==> src/rtl/wb_write_arbiter.sv <==
// wb_write_arbiter
//   Writeback-side driver of the register file's single write port. ALU results
//   are accepted directly. Load results are buffered in a small FIFO. One winner
//   per cycle is registered onto the write port. The FIFO head wins when the ALU
//   is idle. The head also wins when it has lost STARVE_LIMIT times in a row,
//   which guarantees load progress.
//   Pending-write status is reported for two query addresses so that issue logic
//   can stall on RAW hazards.
//
// Ports
//   clock, reset_n            : clock, synchronous active-low reset
//   alu_valid/ready/addr/data : ALU result handshake (alu_ready is combinational)
//   mem_valid/ready/addr/data : load result handshake into the FIFO
//   wr_en/wr_addr/wr_data     : registered register-file write port
//   q_addr1/2, q_pend1/2      : hazard queries against pending writes
//   fifo_count                : current load FIFO occupancy
module wb_write_arbiter #(
  parameter  int WIDTH        = 32,
  parameter  int NREGS        = 32,
  parameter  int DEPTH        = 4,
  parameter  int STARVE_LIMIT = 3,
  parameter  int ZERO_REG     = 1,
  localparam int AW           = $clog2(NREGS),
  localparam int CW           = $clog2(DEPTH + 1)
) (
  input  logic             clock,
  input  logic             reset_n,
  input  logic             alu_valid,
  output logic             alu_ready,
  input  logic [AW-1:0]    alu_addr,
  input  logic [WIDTH-1:0] alu_data,
  input  logic             mem_valid,
  output logic             mem_ready,
  input  logic [AW-1:0]    mem_addr,
  input  logic [WIDTH-1:0] mem_data,
  output logic             wr_en,
  output logic [AW-1:0]    wr_addr,
  output logic [WIDTH-1:0] wr_data,
  input  logic [AW-1:0]    q_addr1,
  input  logic [AW-1:0]    q_addr2,
  output logic             q_pend1,
  output logic             q_pend2,
  output logic [CW-1:0]    fifo_count
);

  localparam int PW = $clog2(DEPTH);
  localparam int SW = (STARVE_LIMIT > 0) ? $clog2(STARVE_LIMIT + 1) : 1;

  logic [AW-1:0]    fifo_addr_q [DEPTH];
  logic [WIDTH-1:0] fifo_data_q [DEPTH];
  logic [PW-1:0]    wr_ptr;
  logic [PW-1:0]    rd_ptr;
  logic [CW-1:0]    count;
  logic [SW-1:0]    starve;

  logic             fifo_empty;
  logic             forced;
  logic             alu_win;
  logic             pop;
  logic             push;
  logic             vld_p0;
  logic             drop_p0;
  logic [AW-1:0]    addr_p0;
  logic [WIDTH-1:0] data_p0;

  logic             fifo_hit1;
  logic             fifo_hit2;
  logic [PW-1:0]    off;

  // Stage p0: arbitration between the ALU input and the FIFO head.
  // Readiness depends only on registered state, so a load pushed into an empty
  // FIFO becomes poppable only on the following cycle. A full FIFO gets no
  // credit for a same-cycle pop.
  assign fifo_empty = (count == '0);
  assign forced     = !fifo_empty && (starve == SW'(STARVE_LIMIT));
  assign alu_ready  = !forced;
  assign mem_ready  = (count != CW'(DEPTH));
  assign alu_win    = alu_valid && alu_ready;
  assign pop        = !fifo_empty && !alu_win;
  assign push       = mem_valid && mem_ready;
  assign fifo_count = count;

  assign vld_p0  = alu_win || pop;
  assign addr_p0 = alu_win ? alu_addr : fifo_addr_q[rd_ptr];
  assign data_p0 = alu_win ? alu_data : fifo_data_q[rd_ptr];
  // A winner addressed to the hardwired zero register still consumes its slot.
  assign drop_p0 = (ZERO_REG != 0) && (addr_p0 == '0);

  always_ff @(posedge clock) begin
    if (push) begin
      fifo_addr_q[wr_ptr] <= mem_addr;
      fifo_data_q[wr_ptr] <= mem_data;
    end
  end

  // Stage p1: registered write port and FIFO/starvation bookkeeping.
  always_ff @(posedge clock) begin
    if (!reset_n) begin
      count   <= '0;
      wr_ptr  <= '0;
      rd_ptr  <= '0;
      starve  <= '0;
      wr_en   <= 1'b0;
      wr_addr <= '0;
      wr_data <= '0;
    end else begin
      if (push) wr_ptr <= wr_ptr + 1'b1;
      if (pop)  rd_ptr <= rd_ptr + 1'b1;
      count <= count + CW'(push) - CW'(pop);
      if (fifo_empty || pop) begin
        starve <= '0;
      end else if (alu_win) begin
        starve <= starve + 1'b1;
      end
      wr_en <= vld_p0 && !drop_p0;
      if (vld_p0) begin
        wr_addr <= addr_p0;
        wr_data <= data_p0;
      end
    end
  end

  // Hazard lookup: an entry is live when its distance from the read pointer is
  // below the occupancy. Pointer arithmetic wraps because DEPTH is a power of 2.
  always_comb begin
    fifo_hit1 = 1'b0;
    fifo_hit2 = 1'b0;
    off       = '0;
    for (int i = 0; i < DEPTH; i++) begin
      off = PW'(i) - rd_ptr;
      if (CW'(off) < count) begin
        if (fifo_addr_q[i] == q_addr1) fifo_hit1 = 1'b1;
        if (fifo_addr_q[i] == q_addr2) fifo_hit2 = 1'b1;
      end
    end
  end

  assign q_pend1 = !((ZERO_REG != 0) && (q_addr1 == '0)) &&
                   ((wr_en && (wr_addr == q_addr1)) || fifo_hit1);
  assign q_pend2 = !((ZERO_REG != 0) && (q_addr2 == '0)) &&
                   ((wr_en && (wr_addr == q_addr2)) || fifo_hit2);

endmodule

==> config.mk <==
export PLATFORM = asap7
export DESIGN_NAME = wb_write_arbiter
export DESIGN_NICKNAME = d
export VERILOG_FILES = /design/src/rtl/wb_write_arbiter.sv
export SDC_FILE = /design/constraint.sdc
export NUM_CORES = 1
export LEC_CHECK = 0
export ABC_AREA = 1
export BUFFER_PORTS_ARGS = -buffer_cell BUFx2_ASAP7_75t_R
export CORE_AREA = 0.8 0.8 23.8 24
export CORNER = WC
export CTS_BUF_LIST = BUFx2_ASAP7_75t_R
export CTS_CLUSTER_SIZE = 30
export DETAILED_ROUTE_END_ITERATION = 6
export DIE_AREA = 0 0 24.6 24.8
export GPL_TIMING_DRIVEN = 0
export PLACE_DENSITY = 0.55
export SETUP_SLACK_MARGIN = 2.0
export SLEW_MARGIN = 20
export SYNTH_ARGS = -nofsm -noshare
export SYNTH_HDL_FRONTEND = slang
export SYNTH_SLANG_ARGS = --single-unit
==> constraint.sdc <==
# times in ps, capacitances in fF
create_clock -name clock -period 432 [get_ports clock]
set_input_delay 64.8 -clock clock [delete_from_list [all_inputs] [get_ports clock]]
set_output_delay 64.8 -clock clock [all_outputs]
set_load 0.5 [all_outputs]
; Yosys cells after proc, flatten, opt, wreduce, memory -nomap -nowiden
; Memory sizes are Yosys's and may differ from the RTL's. A register that Yosys moved wholly into a read port is not among the register bits.
; Cells that the tools add are included.
[classes]
bitwise_logic = 1
n_shift = 0
n_addsub = 9
div = 0
reduce_logical = 24
magnitude_cmp = 4
eq_ne = 12
mux = 24
mul = 0
[op_table]
columns = cell, count
row1 = == test 5 bit, 10
row2 = two-way mux 32 bit, 1
row3 = two-way mux 1 bit, 18
row4 = logical NOT 5 bit, 3
row5 = < comparator 2 x 3 -> 1 bit, 4
row6 = logical AND 1 bit, 9
row7 = two-way mux 2 bit, 4
row8 = "adder 2 x 1 -> 2 bit, second input constant", 3
row9 = logical NOT 1 bit, 6
row10 = two-way mux 5 bit, 1
row11 = logical OR 1 bit, 4
row12 = "subtractor 1 x 2 -> 2 bit, first input constant", 2
row13 = "subtractor 2 bit, first input constant", 2
row14 = adder 3 x 1 -> 3 bit, 1
row15 = logical NOT 3 bit, 1
row16 = "inequality test 3 bit, second input constant", 1
row17 = subtractor 3 x 1 -> 3 bit, 1
row18 = "== test 2 bit, second input constant", 1
row19 = OR reduction 2 bit, 1
row20 = NOT 1 bit, 1
[word_totals]
latchBits = 0
mem_bits_rw = 148
mem_count = 2
out_inout_bits = 45
in_bits = 88
rom_bits = 0
wordCells = 83
register_bits = 47
[mem_list]
columns = memory, depth, word_bits, read_ports, rd_ports_with_merged_regs, wr, line_no
row1 = fifo_data_q, 4, 32, 1, 1, 1, 50  ; logic [WIDTH-1:0] fifo_data_q [DEPTH];
row2 = fifo_addr_q, 4, 5, 5, 1, 1, 49  ; logic [AW-1:0] fifo_addr_q [DEPTH];

; Longest topological paths before layout
; Gate-level depths: netlist of the first run.
[logic_depth]
depth_word = 11
ltp_mapped = 10
depth_no_buf = 7

; Worst setup path before layout of the first run
; No wires, ideal clock.
[synth_timing]
path_kind = register to register
startpoint = register count[0] (netlist: fifo_count[0])
endpoint = memory fifo_data_q[3][10]
period_less_slack_ps = 406.3
n_path_buf = 3
required_time_ps = 403.8
setup_slack_ps = 25.7
setup_time_ps = 28.2
stages_incl_launch_ff = 11
arrival_ps = 378.1
cell_sequence = DFFHQNx1 -> BUFx6f -> NAND2x2 -> INVx2 -> NAND2x2 -> NAND2x2 -> OR3x1 -> BUFx6f -> BUFx12f -> NAND2x1 -> OA21x2
[synth_between]
elab_chain_len = 4
[synth_lines]
columns = element, line_no
row1 = "start, declared", 53  ; logic [CW-1:0] count;
row2 = "start signal, assigned", 109  ; count <= count + CW'(push) - CW'(pop);
row3 = inequality test 3 bit, 77  ; assign mem_ready = (count != CW'(DEPTH));
row4 = via mem_ready, 33  ; output logic mem_ready,
row5 = logical AND 1 bit, 80  ; assign push = mem_valid && mem_ready;
row6 = two-way mux 1 bit, 90  ; if (push) begin
row7 = two-way mux 1 bit (not written as such), 92  ; fifo_data_q[wr_ptr] <= mem_data;
row8 = "end, declared", 50
; The timed path passes the listed nets, and every way through them passes these cells.

; Final worst setup path of the first run
[layout_timing]
startpoint = register rd_ptr[1]
endpoint = output q_pend2
[layout_between]
elab_chain_len = 11
elab_cells_between_ends = 17
cone_classes = add/sub (4) / order compare (4) / mux (7) / reduce/logical (2)
[layout_lines]
columns = element, line_no
row1 = "start, declared", 52  ; logic [PW-1:0] rd_ptr;
row2 = "start signal, assigned", 108  ; if (pop) rd_ptr <= rd_ptr + 1'b1;
row3 = subtractor 1 x 2 -> 2 bit, 130  ; off = PW'(i) - rd_ptr;
row4 = < comparator 2 x 3 -> 1 bit, 131  ; if (CW'(off) < count) begin
row5 = two-way mux 1 bit, 131
row6 = two-way mux 1 bit, 133  ; if (fifo_addr_q[i] == q_addr2) fifo_hit2 = 1'b1;
row7 = two-way mux 1 bit, 131
row8 = two-way mux 1 bit, 133
row9 = two-way mux 1 bit, 131
row10 = two-way mux 1 bit, 133
row11 = two-way mux 1 bit (*), 131
row12 = logical OR 1 bit (*), 141  ; ((wr_en && (wr_addr == q_addr2)) || fifo_hit2);
row13 = logical AND 1 bit (*), 140  ; assign q_pend2 = !((ZERO_REG != 0) && (q_addr2 == '0)) &&
row14 = "end, declared", 42  ; output logic q_pend2,
; Mark *: on every way between the ends. The rest lies on a longest branch, timed or not.

==> implementation parameters, run 1 <==
Parameter                              Value

CTS
  CTS tree    done
  CTS H-tree depth    4
  Num CTS Buffers    17
  Clock Tree Root    BUFx2
  Maximum number of buffers from clock root to sink    2
  Source-to-sink clock delay at the later pin of the worst-skew pair    roughly 150 ps
  Clock-pin slew reported for the worst setup and hold paths after clock tree synthesis    between 80 and 90 ps
  Num Clock Sinks    197

Synth
  Post-synth design cell area    146 sq um
  Mean instance size in the synthesized netlist    about 0.13 sq um
  Share of flip-flops with an asynchronous set or reset    0%
  Synthesized instance count    1143
  Netlist cell types    29
  Yosys Warn Count    1
  Net count of the mapped netlist    1231
  Flop and latch count out of synthesis    197
  Sequential area share after synthesis    roughly two fifths
  Area leader, netlist    DFFHQNx1
  Dominant register cell in the synthesized netlist    DFFHQNx1
  Share of the synthesized area in the top cell type    39.2%
  Largest cells by area after synthesis    DFFHQNx1 39%, OA21x2 13%, AO21x1 10%, NAND2x1 10%, XOR2x2 4.2%

Critical path
  Critical-path cell with the highest stage delay    DFFHQNx1
  Critical Setup Path Class    flop to output port
  Critical path fanouts, max    8
  Critical path launch point type    flop
  Category of the worst setup path capture point    output port
  Crit path required time    367 ps
  RR Startpoint    fifo_count[1]
  Buf/Inv on CP    3
  List of cells traversed by the critical path    BUFx6f > BUFx6f > AOI21x1 > OAI21x1 > NAND2x1 > NOR2x1 > NOR3x1 > AOI21x1 > BUFx3
  Launch point of the critical path    rd_ptr[1]
  CP Data Arrival Time    473 ps
  Delay of the slowest cell on the worst path    97 ps
  Category of cells accounting for the largest share of critical-path delay    flip-flops

Place
  Worst setup slack before clock tree synthesis    -52.5 ps
  Global placement routability congestion    0.549
  Count of buffers from port buffering    120
  Placed wire-length estimate    2.94 mm

Power and ir drop
  Static Leakage    2430 nW
  Peak VDD IR    0.00239 V
  Power density over cell area    7430 nW/um^2

Job
  Max-cap check violation count    0

STA
  Worst Hold Margin    15.7 ps
  Period Utilization, post-route    124%
  Highest attainable clock frequency    1.86 GHz
  Final number of setup-violating endpoints    slightly below 200
  Total count of hold-check failures in the final report    0
  Setup WS post-layout    -105 ps
  Relative max-transition margin    66.6%
  Actual slew at the worst max-slew pin    107 ps
  RSZ-0062 raised after global routing    yes
  Final Skew    18.9 ps
  Max-slew violation count    0
  Final critical-path required period    537 ps

Cells and area
  Area Overhead vs Synth    31.9%
  Number of inserted filler cells in the final layout    2580
  Share of layout cells above drive strength 1    50.3%
  Net count, final    1649
  Area of all sequential standard cells    57.5 sq um
  Multi-input gate area    around 77 sq um
  Antenna diode count    0
  Utilization after layout    36.7%

Global routing
  Number of global-route vias before repair    11000
  Maximum number of pins on one net before global-route repair    19
  Wire length of the first global-routing pass    6.25 mm
  Global-route total usage across every layer    8.44%
  Final global-route overflow total    0

Routing
  Drt wl/cell    2.44 um
  Total length of routed wires    4.26 mm
  Routed wl M3    2.11 mm
  Vias    approximately 12000
  Routed length on M4    306 um
  Violation count after the first detailed-routing iteration    between 70 and 80
  Detailed-route vias per instance    6.74
  First-pass DRT Iterations    4
  Remaining antenna violation count after routing    0
  Drc violations    0
  M2 Wirelength    1.73 mm

Floorplanning
  Num rows    85
  Initial Util    27.8%
  Die span in x    24.6 um
  Die Outline Area    610 sq um
  Boundary pin count    133
  Die span in y    ~25 um
  Core region area    527 sq um

Hold path
  Class of the most critical hold timing path    input port to flop
  Worst Min Path Start    alu_data[8]

Outcome
  Failing checks    negative setup slack
  Outcome    finished, violations left
-- cell type report --
class	instances	area share [%]
Buffer	88	5.97
Clock inverter	14	1.15
Sequential cell	197	29.8
Inverter	96	2.33
Clock buffer	18	0.680
Timing Repair Buffer	400	17.4
Tap cell	170	2.57
Multi-Input combinational cell	761	40.1
-- placed cells by master, fill, tap and decap left out, types with 18 or more instances in the layout --
cell type / n
BUFx12f: 37
XOR2x2: 38
INVx1: 87
OAI21x1: 38
OR3x1: 26
BUFx3: 20
NOR2x1: 34
BUFx2: 414
AND3x1: 18
NAND2x1: 158
OA21x2: 182
BUFx6f: 28
AOI21x1: 20
AO21x1: 174
DFFHQNx1: 196
-- synthesized netlist by cell type, drive strengths merged, types with 4 or more instances --
master,number
NOR3,8
NOR2,34
AND2,9
AOI22,4
NAND3,14
OR3,26
BUF,89
XNOR2,8
DFFHQN,197
AOI21,20
XOR2,38
INV,96
AO21,174
AND3,26
OAI21,38
OA21,182
NAND2,174
-- through the flow --
stage	cell area (sq um)	std cells	setup TNS (ps)	total power (W)
2_1_floorplan	146	1143	0	0.00107
3_3_place_gp	160	1433	-1725	0.00116
3_5_place_dp	160	1433	-1831	0.00116
4_1_cts	189	1719	-8730	0.00143
5_1_grt	193	1744	-16242	0.00148
6_report	193	1744	-13952	0.00144
-- layer usage --
layer  GRT usage [%]  share of wire, %
M7                 0                 0
M6                 0                 0
M5              2.16               2.6
M4              2.05               7.2
M3              17.6                49
M2              19.0                41
-- logic make-up after synthesis --
group                     Yosys count  synth area share, %
and+or+nand+nor                   295                 18.9
DFF                               197                 39.2
AOI/OAI and AO/OA                 420                 28.3
buffers and inverters             185                 8.47
xor gates and xnor gates           46                 5.04
-- path summary, 6_finish.rpt --
check	to	slack, ps	depth (start not counted)
min	wr_data[8]	16	6
max reg2reg	fifo_data_q[0][19]	-98	13
max	q_pend2	-105	9
min reg2reg	fifo_data_q[3][17]	94	2
-- state kept, by name (all words and copies together), names as in the netlist, named ones only --
name	count
fifo_count	3
fifo_addr_q	20
wr_en	1
starve	2
wr_data	32
wr_addr	5
fifo_data_q	128
wr_ptr	2
rd_ptr	2
-- worst min-delay path: cells and delay by family --
family          cells  cell delay, ps
compound gates      2              42
buf+inv             4              88
-- report_power, final --
part / total, W / leakage (nW) / internal (W) / switching (W)
logic: 0.000540 / 1770 / 0.000317 / 0.000221
registers: 0.000678 / 621 / 0.000600 / 0.0000774
clock network: 0.000218 / 42.0 / 0.0000538 / 0.000164
-- timing repair --
item	in CTS	in global routing
hold buffers	200	14
hold endpoints to repair	191	17
setup buffers	38	11
endpoints found under the setup margin	176	197
gates cloned	18	1
resized for setup	160	35
pin swaps	29	23
Note: power is estimated with default switching activity, not from simulation.
==> run 2: changes to the inputs <==
--- a/config.mk
+++ b/config.mk
@@ -7,12 +7,12 @@
 export LEC_CHECK = 0
 export ABC_AREA = 1
 export BUFFER_PORTS_ARGS = -buffer_cell BUFx2_ASAP7_75t_R
-export CORE_AREA = 0.8 0.8 23.8 24
+export CORE_AREA = 0.8 0.8 27.4 21
 export CORNER = WC
 export CTS_BUF_LIST = BUFx2_ASAP7_75t_R
 export CTS_CLUSTER_SIZE = 30
 export DETAILED_ROUTE_END_ITERATION = 6
-export DIE_AREA = 0 0 24.6 24.8
+export DIE_AREA = 0 0 28.2 21.8
 export GPL_TIMING_DRIVEN = 0
 export PLACE_DENSITY = 0.55
 export SETUP_SLACK_MARGIN = 2.0
==> run 2 against run 1 <==
Compared with the run above:
- the flow still finishes with violations (negative setup slack)
- clock-buffer cell count rose by 1
- cell count down 1.1%
- global-route usage fell by 0.60 points
- hold slack improved by 1.1 ps
- utilization shrank 1.4 points
- critical endpoint is now q_pend1
- flip-flop and latch count is the same
- cell area down 3.0%
==> implementation parameters, run 2 (synthesized netlist as in run 1, its figures left out) <==
Parameter                              Value

CTS
  Clock-pin slew reported for the worst setup and hold paths after clock tree synthesis    84 ps
  CTS H-tree depth    4
  Num CTS Buffers    17
  Clock Tree Root    BUFx2
  Maximum number of buffers from clock root to sink    2
  CTS tree    done
  Num Clock Sinks    197
  Source-to-sink clock delay at the later pin of the worst-skew pair    around 140 ps

Global routing
  Final global-route overflow total    0
  Number of global-route vias before repair    10500
  Maximum number of pins on one net before global-route repair    18
  Global-route total usage across every layer    7.84%
  Wire length of the first global-routing pass    5.94 mm

STA
  Total count of hold-check failures in the final report    0
  Final critical-path required period    537 ps
  Actual slew at the worst max-slew pin    about 120 ps
  Setup WS post-layout    -105 ps
  Max-slew violation count    0
  Highest attainable clock frequency    1.86 GHz
  Final Skew    about 16 ps
  Relative max-transition margin    61.3%
  Period Utilization, post-route    124%
  RSZ-0062 raised after global routing    yes
  Final number of setup-violating endpoints    192

Place
  Placed wire-length estimate    between 2 and 3 mm
  Global placement routability congestion    0.556
  Worst setup slack before clock tree synthesis    -42.8 ps
  Placed cell count    1449
  Count of buffers from port buffering    120

Floorplanning
  Num rows    74
  Core region area    531 sq um
  Die span in x    28.2 um
  Die span in y    21.8 um
  Initial Util    27.6%
  Boundary pin count    133
  Die Outline Area    615 sq um

Power and ir drop
  Power density over cell area    7540 nW/um^2
  Static Leakage    2300 nW
  Peak VDD IR    approximately 0.0024 V
  Power consumption    between 0.001 and 0.0015 W

Routing
  Drc violations    0
  Routed wl M3    1.83 mm
  Violation count after the first detailed-routing iteration    143
  Total length of routed wires    4.17 mm
  Remaining antenna violation count after routing    0
  Top Metal Used    M5
  Vias    11700
  Routed length on M4    377 um
  M2 Wirelength    1.88 mm
  First-pass DRT Iterations    4
  Drt wl/cell    around 2.4 um
  Detailed-route vias per instance    6.80

Critical path
  Critical Setup Path Class    flop to output port
  Crit path required time    367 ps
  RR Startpoint    fifo_count[0]
  Launch point of the critical path    rd_ptr[1]
  Critical path launch point type    flop
  Worst reg2reg setup slack    -77 ps
  CP Data Arrival Time    472 ps
  Endpoint of the most critical register-to-register path    fifo_data_q[0][21]
  Critical path fanouts, max    9
  Category of the worst setup path capture point    output port
  Depth of the worst register-to-register path    13

Cells and area
  Top register by number of flip-flops    fifo_data_q
  Leading cell types in the layout, fill and taps excluded    391 x BUFx2, 197 x DFFHQNx1, 182 x OA21x2
  Top Registers    fifo_data_q (128), wr_data (32), fifo_addr_q (20)
  Area Overhead vs Synth    27.9%
  Cell Count, Final, Fillers Out    between 1500 and 2000
  Most common library cell in the layout ignoring fill and taps    BUFx2
  Antenna diode count    0
  Share of layout cells above drive strength 1    48.6%
  Number of flip-flops under the largest register name    128
  Net count, final    1613

Outcome
  Outcome    finished, violations left
  Failing checks    negative setup slack

Hold path
  Sink of the worst hold path    wr_data[15]
  Number of cells on the worst hold path    6
  Worst Min Path Start    alu_data[15]
  Class of the most critical hold timing path    input port to flop

Job
  Max-cap check violation count    0
-- run 2: cell count changes in the layout (fill, tap and decap cells not counted), sizes merged --
| cell | previous run | this run |
|---|---|---|
| BUF | 506 | 471 |
| CKINVDC | 4 | 2 |
| INV | 106 | 107 |
-- run 2: per-stage QoR --
stage | TNS [ps] | cell area (sq um) | hold WS [ps] | util [%]
after floorplan | 0 | 146 | 81.9 | -
after global placement | -1374 | 161 | 95.6 | 30.3
after detailed placement | -1574 | 161 | 95.3 | 30.3
after CTS | -4691 | 180 | 0.308 | 33.9
after global routing | -11816 | 187 | 0.168 | 35.3
final | -9440 | 187 | 16.8 | 35.3
-- run 2: metal layers --
metal / global-route usage, % / vias to the layer above
M7: 0 / -
M6: 0 / 0
M5: 1.29 / 0
M4: 2.53 / 98
M3: 14.2 / 614
M2: 20.3 / 6475
M1: - / 4528
-- run 2: area by class of cell --
cell class / instances / area [sq um]
buffer: 88 / 10.2
clock buffer: 19 / 1.39
clock inverter: 13 / 1.66
fill: 2584 / 344
inverter: 96 / 4.46
multi-input combinational: 761 / 77.0
sequential: 197 / 57.4
tap: 186 / 5.42
timing repair buffer: 364 / 29.7
-- run 2: worst max-delay path by stage --
stage	endpoint	slack [ps]	cells after the start
after floorplan	fifo_data_q[3][10]	26	10
final	q_pend1	-105	9
after global placement	wr_data[11]	-40	7
after detailed placement	wr_data[11]	-43	7
after global routing	q_pend2	-136	8
after CTS	q_pend1	-113	9
-- run 2: report_power, final --
group | switching, W | internal [W] | leakage (nW)
Sequential | 0.0000766 | 0.000600 | 621
Combinational | 0.000218 | 0.000306 | 1640
Clock | 0.000157 | 0.0000512 | 38.2
-- run 2: repair_timing --
action                                  in CTS  in global routing
hold buffers                               180                 16
setup buffers                               20                 13
pin swaps                                    9                 13
endpoints found under the setup margin     179                193
cloned                                       0                 15
gates resized for setup                     46                 83
endpoints found under the hold margin      191                 36
-- run 2: critical path: stages (launching register included) --
cell and delay, ps:
DFFHQNx1 98, BUFx6f 39, BUFx3 30, AOI21x1 20
OAI21x1 26, NAND2x1 23, NOR2x1 21, NOR3x1 27
AOI21x1 17, BUFx3 28
==> run 3: changes to the inputs <==
--- a/config.mk
+++ b/config.mk
@@ -7,14 +7,14 @@
 export LEC_CHECK = 0
 export ABC_AREA = 1
 export BUFFER_PORTS_ARGS = -buffer_cell BUFx2_ASAP7_75t_R
-export CORE_AREA = 0.8 0.8 27.4 21
+export CORE_AREA = 0.8 0.8 21.8 16.8
 export CORNER = WC
 export CTS_BUF_LIST = BUFx2_ASAP7_75t_R
 export CTS_CLUSTER_SIZE = 30
 export DETAILED_ROUTE_END_ITERATION = 6
-export DIE_AREA = 0 0 28.2 21.8
+export DIE_AREA = 0 0 22.6 17.6
 export GPL_TIMING_DRIVEN = 0
-export PLACE_DENSITY = 0.55
+export PLACE_DENSITY = 0.65
 export SETUP_SLACK_MARGIN = 2.0
 export SLEW_MARGIN = 20
 export SYNTH_ARGS = -nofsm -noshare
==> run 3 against run 2 <==
Compared with the run above:
- the run still ends with negative setup slack unresolved
- combinational power is 8.0% higher
- setup slack better by 3.0 ps
- flip-flop and latch count stayed put
- critical endpoint is now q_pend2
==> implementation parameters, run 3 (synthesized netlist as in run 1, its figures left out) <==
Parameter                              Value

STA
  Fin Setup TNS    -6873 ps
  Actual slew at the worst max-slew pin    between 100 and 150 ps
  RSZ-0062 raised after global routing    yes
  Highest attainable clock frequency    1.87 GHz
  Total count of hold-check failures in the final report    0
  Worst Hold Margin    13.4 ps
  Final Skew    15.8 ps
  Relative max-transition margin    68.7%
  Final number of setup-violating endpoints    175
  Max-slew violation count    0
  Setup WS post-layout    -102 ps
  Period Utilization, post-route    124%
  Final critical-path required period    around 530 ps

Job
  Max-cap check violation count    0

Power and ir drop
  Fraction of power spent switching nets    32.5%
  Clock group share of total power    13.4%
  Internal power consumption    0.000987 W
  Sequential Power Share    ~48%
  Switching power of the nets    0.000476 W
  Power density over cell area    7510 nW/um^2
  Peak VDD IR    around 0.0033 V
  Static Leakage    2480 nW
  Proportion of power drawn by combinational gates    around two fifths

Floorplanning
  Die Outline Area    between 300 and 400 sq um
  Boundary pin count    133
  Core region area    334 sq um
  Initial Util    43.9%
  Die span in y    17.6 um
  Die span in x    about 23 um
  Num rows    ~60

CTS
  Num Clock Sinks    197
  CTS H-tree depth    4
  CTS tree    done
  Clock Tree Root    BUFx2
  Clock-pin slew reported for the worst setup and hold paths after clock tree synthesis    between 80 and 90 ps
  Maximum number of buffers from clock root to sink    2
  Num CTS Buffers    17
  Source-to-sink clock delay at the later pin of the worst-skew pair    143 ps

Routing
  Violation count after the first detailed-routing iteration    147
  Detailed-route vias per instance    7.17
  Drc violations    0
  First-pass DRT Iterations    4
  Total length of routed wires    roughly 3.9 mm
  Remaining antenna violation count after routing    0
  Drt wl/cell    around 2.3 um
  Vias    11900

Global routing
  Wire length of the first global-routing pass    5.75 mm
  Number of global-route vias before repair    about 10000
  Maximum number of pins on one net before global-route repair    17
  Final global-route overflow total    0
  Global-route total usage across every layer    between 10% and 20%

Cells and area
  Net count, final    about 1600
  Top Registers    fifo_data_q (128), wr_data (32), fifo_addr_q (20)
  Utilization after layout    roughly three fifths
  Area Overhead vs Synth    33.3%
  Most common library cell in the layout ignoring fill and taps    BUFx2
  Number of flip-flops under the largest register name    128
  Share of layout cells above drive strength 1    between 50% and 60%
  Leading cell types in the layout, fill and taps excluded    390 x BUFx2, 196 x DFFHQNx1, 182 x OA21x2
  Final design area excluding fillers    roughly 200 sq um
  Antenna diode count    0
  Top register by number of flip-flops    fifo_data_q

Critical path
  Crit path required time    367 ps
  Critical path launch point type    flop
  Critical Setup Path Class    flop to output port
  List of cells traversed by the critical path    BUFx6f > BUFx6f > AOI21x1 > OAI21x1 > NAND2x1 > NOR2x1 > NOR3x1 > AOI21x1 > BUFx3
  CP Data Arrival Time    469 ps
  Delay of the slowest cell on the worst path    around 100 ps
  Critical path fanouts, max    8
  Critical-path cell with the highest stage delay    DFFHQNx1
  Category of the worst setup path capture point    output port

Hold path
  Class of the most critical hold timing path    input port to flop

Place
  Placement-stage cell area    159 sq um
  Global placement routability congestion    0.568
  Placed wire-length estimate    2.67 mm
  Count of buffers from port buffering    120

Outcome
  Outcome    finished, violations left
  Failing checks    negative setup slack
[run 3: cell type report]
cell class,count,area (sq um)
Clock inverter,13,1.04
Sequential cell,197,57.5
Fill cell,1749,139
Tap cell,118,3.44
Inverter,96,4.42
Timing Repair Buffer,371,32.1
Buffer,86,10.8
Clock buffer,19,1.39
Multi-Input combinational cell,761,84.5
[run 3: power by group through the flow]
stage | clock, W | combinational [W] | sequential [W]
2_1_floorplan | 0 | 0.000391 | 0.000683
3_3_place_gp | 0 | 0.000462 | 0.000693
3_5_place_dp | 0 | 0.000464 | 0.000693
4_1_cts | 0.000197 | 0.000545 | 0.000694
5_1_grt | 0.000209 | 0.000592 | 0.000708
6_report | 0.000197 | 0.000568 | 0.000701
[run 3: worst paths after layout]
kind | startpoint | to | slack, ps | cells past startpoint
setup / recovery | rd_ptr[1] | q_pend2 | -102 | 9
hold / removal | alu_data[20] | wr_data[20] | 13 | 6
setup reg to reg | fifo_count[2] | fifo_data_q[1][13] | -62 | 10
hold reg to reg | wr_data[9] | wr_data[9] | 94 | 2
[run 3: per-stage QoR]
step	std cells	total power, W	worst slack [ps]
floorplan	1143	0.00107	25.7
global placement	1381	0.00116	-38.8
detailed placement	1381	0.00116	-41.0
CTS	1621	0.00144	-109
global route	1661	0.00151	-130
finish	1661	0.00147	-102
[run 3: per-layer routing]
metal  track usage [%]  vias up  routed length, um
M4                3.27       81                439
M2                31.3     6541               1680
M5                1.80        0                 58
M6                   0        0                  0
M7                   0        -                  0
M3                21.5      756               1720
M1                   -     4538                  -
[run 3: timing repair]
action	4_1_cts	5_1_grt
setup endpoints to repair	173	186
pin swaps	23	9
hold buffers	156	31
gates cloned	21	0
gates resized for setup	246	79
setup buffers	32	14
endpoints found under the hold margin	189	108
[run 3: worst max-delay path: cells and delay by family, from the launching register on]
family,cells,cell delay [ps]
AOI/OAI and AO/OA,3,63
buffers and inverters,3,94
DFF,1,97
and+or+nand+nor,3,71
